**config.mk**
```make
export PLATFORM = ihp-sg13g2
export DESIGN_NAME = write_port_arbiter
export DESIGN_NICKNAME = d
export VERILOG_FILES = /design/src/rtl/fifo_arb_pkg.sv /design/src/rtl/write_port_arbiter_rr_pick.sv /design/src/rtl/write_port_arbiter.sv
export SDC_FILE = /design/constraint.sdc
export NUM_CORES = 1
export LEC_CHECK = 0
export BUFFER_PORTS_ARGS = -buffer_cell sg13g2_buf_2
export CAP_MARGIN = 20
export CORE_MARGIN = 22
export CORE_UTILIZATION = 30
export CTS_BUF_LIST = sg13g2_buf_16
export DETAILED_ROUTE_END_ITERATION = 12
export PLACE_DENSITY_LB_ADDON = 0.15
export SETUP_SLACK_MARGIN = 0.5
export SYNTH_ARGS = -nofsm -noshare
export SYNTH_HDL_FRONTEND = slang
export SYNTH_SLANG_ARGS = --single-unit
```
**constraint.sdc**
```tcl
create_clock -name w_clk -period 0.8 [get_ports w_clk]
set_input_delay 0.08 -clock w_clk [delete_from_list [all_inputs] [get_ports w_clk]]
set_output_delay 0.08 -clock w_clk [all_outputs]
set_load 0.005 [all_outputs]
```
**src/rtl/fifo_arb_pkg.sv**
```systemverilog
// Shared types and helpers for the FIFO write-port arbiter.
// Holds the arbiter FSM state encoding, the grant-id width helper and
// the offset helper used to pick one requester's word out of the packed
// data bus.
package fifo_arb_pkg;

   // Largest requester count the arbiter is meant to be built with.
   localparam int N_REQ_MAX = 16;

   typedef enum logic {
      IDLE  = 1'b0,
      GRANT = 1'b1
   } arb_state_t;

   // Width of a requester index; never narrower than one bit.
   function automatic int id_width(input int n);
      return (n > 1) ? $clog2(n) : 1;
   endfunction

   // Low bit of requester idx's word inside the packed data bus.
   function automatic int slice_lo(input int idx, input int w);
      return idx * w;
   endfunction

endpackage

```
**src/rtl/write_port_arbiter_rr_pick.sv**
```systemverilog
// Combinational round-robin picker.
// Scans the request vector starting one past the previous winner and
// wrapping around, returning the first set bit and whether one was found.
module rr_pick
   import fifo_arb_pkg::*;
#(
   parameter  int N_REQ = 4,
   localparam int ID_W  = id_width(N_REQ)
) (
   input  logic [N_REQ-1:0] req,
   input  logic [ID_W-1:0]  last_grant,
   output logic             found,
   output logic [ID_W-1:0]  winner
);

   logic [ID_W-1:0] cand;

   // Walk the candidates in priority order; the first valid one wins.
   always_comb begin
      found  = 1'b0;
      winner = '0;
      cand   = '0;
      for (int k = 1; k <= N_REQ; k++) begin
         cand = ID_W'((int'(last_grant) + k) % N_REQ);
         if (!found && req[cand]) begin
            found  = 1'b1;
            winner = cand;
         end
      end
   end

endmodule

```
**src/rtl/write_port_arbiter.sv**
```systemverilog
// Write-port arbiter in front of the async FIFO write side.
// Grants one requester at a time in round-robin order and forwards its
// beats as FIFO writes; the FIFO full flag is the only backpressure.
// Optional build macro WARB_PKT_LOCK_EN: when defined the grant is held
// for a whole packet and released on the accepted req_last beat; when
// undefined req_last is ignored and the grant releases after every
// accepted beat. Either way a released grant spends one cycle in IDLE.
module write_port_arbiter
   import fifo_arb_pkg::*;
#(
   parameter  int N_REQ  = 4,
   parameter  int DATA_W = 8,
   localparam int ID_W   = id_width(N_REQ)
) (
   input  logic                      w_clk,
   input  logic                      w_rst,
   input  logic [N_REQ-1:0]          req_valid,
   input  logic [N_REQ*DATA_W-1:0]   req_data,
   input  logic [N_REQ-1:0]          req_last,
   output logic [N_REQ-1:0]          req_ready,
   input  logic                      fifo_full,
   output logic                      fifo_w_en,
   output logic [DATA_W-1:0]         fifo_w_data,
   output logic                      grant_active,
   output logic [ID_W-1:0]           grant_id
);

   arb_state_t      state;
   logic [ID_W-1:0] last_grant;
   logic            pick_found;
   logic [ID_W-1:0] pick_winner;
   logic            accept;
   logic            release_grant;

   rr_pick #(
      .N_REQ(N_REQ)
   ) u_rr_pick (
      .req        (req_valid),
      .last_grant (last_grant),
      .found      (pick_found),
      .winner     (pick_winner)
   );

   assign accept    = grant_active & req_valid[grant_id] & ~fifo_full;
   assign fifo_w_en = accept;

`ifdef WARB_PKT_LOCK_EN
   assign release_grant = accept & req_last[grant_id];
`else
   logic unused_last;
   assign unused_last   = ^req_last;
   assign release_grant = accept;
`endif

   // Only the granted requester sees ready, and only while the FIFO has room.
   always_comb begin
      req_ready = '0;
      for (int i = 0; i < N_REQ; i++) begin
         req_ready[i] = grant_active & (grant_id == ID_W'(i)) & ~fifo_full;
      end
   end

   // Steer the granted requester's word onto the FIFO bus; zero when idle.
   always_comb begin
      fifo_w_data = '0;
      if (grant_active) begin
         fifo_w_data = req_data[slice_lo(int'(grant_id), DATA_W) +: DATA_W];
      end
   end

   // Arbiter FSM: pick a winner in IDLE, hold it in GRANT until released.
   always_ff @(posedge w_clk or posedge w_rst) begin
      if (w_rst) begin
         state        <= IDLE;
         grant_active <= 1'b0;
         grant_id     <= '0;
         last_grant   <= ID_W'(N_REQ - 1);
      end else begin
         case (state)
            IDLE: begin
               if (pick_found) begin
                  state        <= GRANT;
                  grant_active <= 1'b1;
                  grant_id     <= pick_winner;
                  last_grant   <= pick_winner;
               end
            end
            GRANT: begin
               if (release_grant) begin
                  state        <= IDLE;
                  grant_active <= 1'b0;
               end
            end
            default: begin
               state        <= IDLE;
               grant_active <= 1'b0;
            end
         endcase
      end
   end

endmodule

```
==> run_results.csv <==
group,metric,value,unit
logic_synthesis,synth.net_count,112,
global_routing,grt_pass1_wl,5570,um
final_layout,final_cell_mix,"buf_2, and2_1, mux4_1",
timing,finalMaxSlewViolations,0,
logic_synthesis,synthTopCellsByArea,"mux4_1, dfrbpq_1, and2_1",
clock_tree,cts_sinks,6,
routing,routed_wl,3840,um
power_and_ir_drop,peakVddDrop,19.3,mV
final_layout,final_cells,140,
clock_tree,insertion_delay,0.12,ns
final_layout,area_growth,71.5,%
routing,first_pass_iters,4,
final_layout,drive_gt1_share,58.6,%
routing,via_per_inst,5.41,
final_layout,num_antenna_cells,0,
placed_design,postPlaceCellArea,0.00172,mm^2
timing,finalSetupViolations,10,
timing,worst_pin_slew,0.135,ns
outcome,failed_checks,"setup timing",
timing,timing.fmax,1180,MHz
setup_path,startpoint,"grant_id[0]$_DFFE_PP0P_",
logic_synthesis,ys_seq_elements,6,
setup_path,start_kind,"flop",
timing,drv_fanout,0,
final_layout,fin_nets,184,
power_and_ir_drop,leakage,128,nW
routing,antenna_left,0,
setup_path,critPathCaptureType,"output pin",
logic_synthesis,synth_top_area_share,29.2,%
timing,finalHoldViolCount,0,
placed_design,dpl.cell_count,128,
timing,setup_tns,-0.390,ns
timing,finClkSkew,0.000979,ns
timing,final.setup.worst_slack,-0.0488,ns
logic_synthesis,synth_seq_area_share,25.0,%
clock_tree,htree_levels,1,
hold_path,min_path_type,"input port to flop",
global_routing,globalRouteOverflowTotal,0,
setup_path,endpoint,"fifo_w_data[3]",
setup_path,crit_path_max_fanout,7,
global_routing,grt_max_degree,9,
die,die_y,107,um
routing,wire_per_inst,27.4,um
die,taps,0,
setup_path,r2r_end,"state$_DFF_PP0_",
setup_path,crit_type,"flop to output pin",
setup_path,r2r_cells,4,
die,dieArea,0.0114,mm^2
logic_synthesis,synth.largest_area_cell,"mux4_1",
setup_path,required,0.72,ns
logic_synthesis,yosysUniqueCellTypes,22,
logic_synthesis,syn_area,0.00118,mm^2
logic_synthesis,avgSynthCellArea,17.0,um^2
placed_design,hpwl,3300,um
global_routing,grt_antenna_before_repair,0,
clock_tree,cts_buffers,3,
die,pin_count,59,
clock_tree,ctsRootBufferMaster,"buf_16",
logic_synthesis,postSynthCellCount,69,
power_and_ir_drop,p_total,2.81,mW
outcome,outcome,"finished, violations left",
routing,drt-metal2-wl,2090,um
placed_design,gp_congestion,0.581,
clock_tree,cts_max_path_buffers,2,
setup_path,critPathArrivalTime,0.77,ns
die,die_x,107,um
timing,min_period,0.849,ns
routing,route.metal4.wl,45,um
run,maxCapViolCount,0,
timing,rsz0062_at_grt,"true",
routing,drt_first_iter_violations,46,
timing,maxSlewHeadroom,94.6,%
hold_path,holdPathStages,3,
final_layout,mostFrequentLayoutCell,"buf_2",
routing,num_vias,758,
power_and_ir_drop,p_per_area,1390,mW/mm^2
timing,fin_crit_sh,106,%
routing,drc,0,
die,floorplan.initialDensity,31.2,%
final_layout,final_design_area_no_fill,0.00202,mm^2
die,rows,16,
die,core_area,0.00377,mm^2
setup_path,r2r_start,"grant_id[1]$_DFFE_PP0P_",
global_routing,grt_usage,4.67,%
placed_design,port_buffers,54,
routing,metal3_length,1710,um
global_routing,grt_pass1_vias,795,
clock_tree,cts_tree,"built",
logic_synthesis,ys_warn_count,1,
setup_path,setup.reg_to_reg.worst_slack,-0.01,ns
clock_tree,clk_pin_slew,0.02,ns
[per-layer routing]
metal	GRT usage (%)	share of wire (%)
Metal5	0	0
Metal4	0	1.2
Metal3	6.56	44
Metal2	13.0	54
[worst min-delay path by stage]
stage | start | slack (ns) | to
floorplan | fifo_full | 0.19 | req_ready[0]
global placement | fifo_full | 0.30 | grant_active$_DFFE_PP0P_
detailed placement | fifo_full | 0.30 | grant_active$_DFFE_PP0P_
CTS | fifo_full | 0.19 | grant_active$_DFFE_PP0P_
global route | fifo_full | 0.21 | grant_active$_DFFE_PP0P_
finish | fifo_full | 0.20 | grant_active$_DFFE_PP0P_
[flip-flops by register name, indices dropped and copies added, names as in the netlist]
signal and flops:
grant_id 2, last_grant 2, state 1, grant_active 1
[final cells by class]
cell class | count | area [um^2]
Fill cell | 221 | 1760
Timing Repair Buffer | 70 | 713
Clock buffer | 3 | 136
Inverter | 6 | 36.3
Sequential cell | 6 | 305
Multi-Input combinational cell | 54 | 820
Clock inverter | 1 | 5.44
[synth_stat cells, drive strengths merged]
library cell / n
a21o: 3
a21oi: 4
a22oi: 3
and2: 11
and3: 2
buf: 3
dfrbpq: 6
inv: 6
mux4: 9
nand2: 3
nand3: 2
nor2: 3
nor2b: 4
nor3: 1
nor4: 3
o21ai: 4
or2: 1
or3: 1
[cells by family (layout without fill, tap and decap cells)]
logic type / count (synthesis) / after routing / share of synthesized area, %
simple gates: 31 / 31 / 25.6
compound gates: 14 / 14 / 12.6
mux: 9 / 9 / 29.2
buf+inv: 9 / 80 / 7.56
flops: 6 / 6 / 25.0
[what timing repair did]
item | in CTS | in global routing
setup buffers | 5 | 3
setup endpoints to repair | 22 | 22
pin swaps | 8 | 7
hold buffers | 0 | 0
gates resized for setup | 9 | 6
[per-stage QoR]
step	worst slack (ns)	util, %	hold WS (ns)
after CTS	-0.0624	52.1	0.191
after global placement	0.0663	45.5	0.295
after global routing	-0.0894	53.4	0.212
final	-0.0488	53.4	0.202
after detailed placement	0.0488	45.5	0.302
after floorplan	0.0528	-	0.188
[critical path, stage by stage (launching register included)]
cell and delay (ns):
dfrbpq_2 0.19, buf_8 0.09, mux4_1 0.22, and2_1 0.07
buf_2 0.08
[where the power goes]
group          internal [mW]  switching (mW)
Clock                  0.548           0.124
Combinational          0.943           0.501
Sequential             0.594          0.0987
Total                   2.08           0.723
Power figures use the tool's default switching activity.
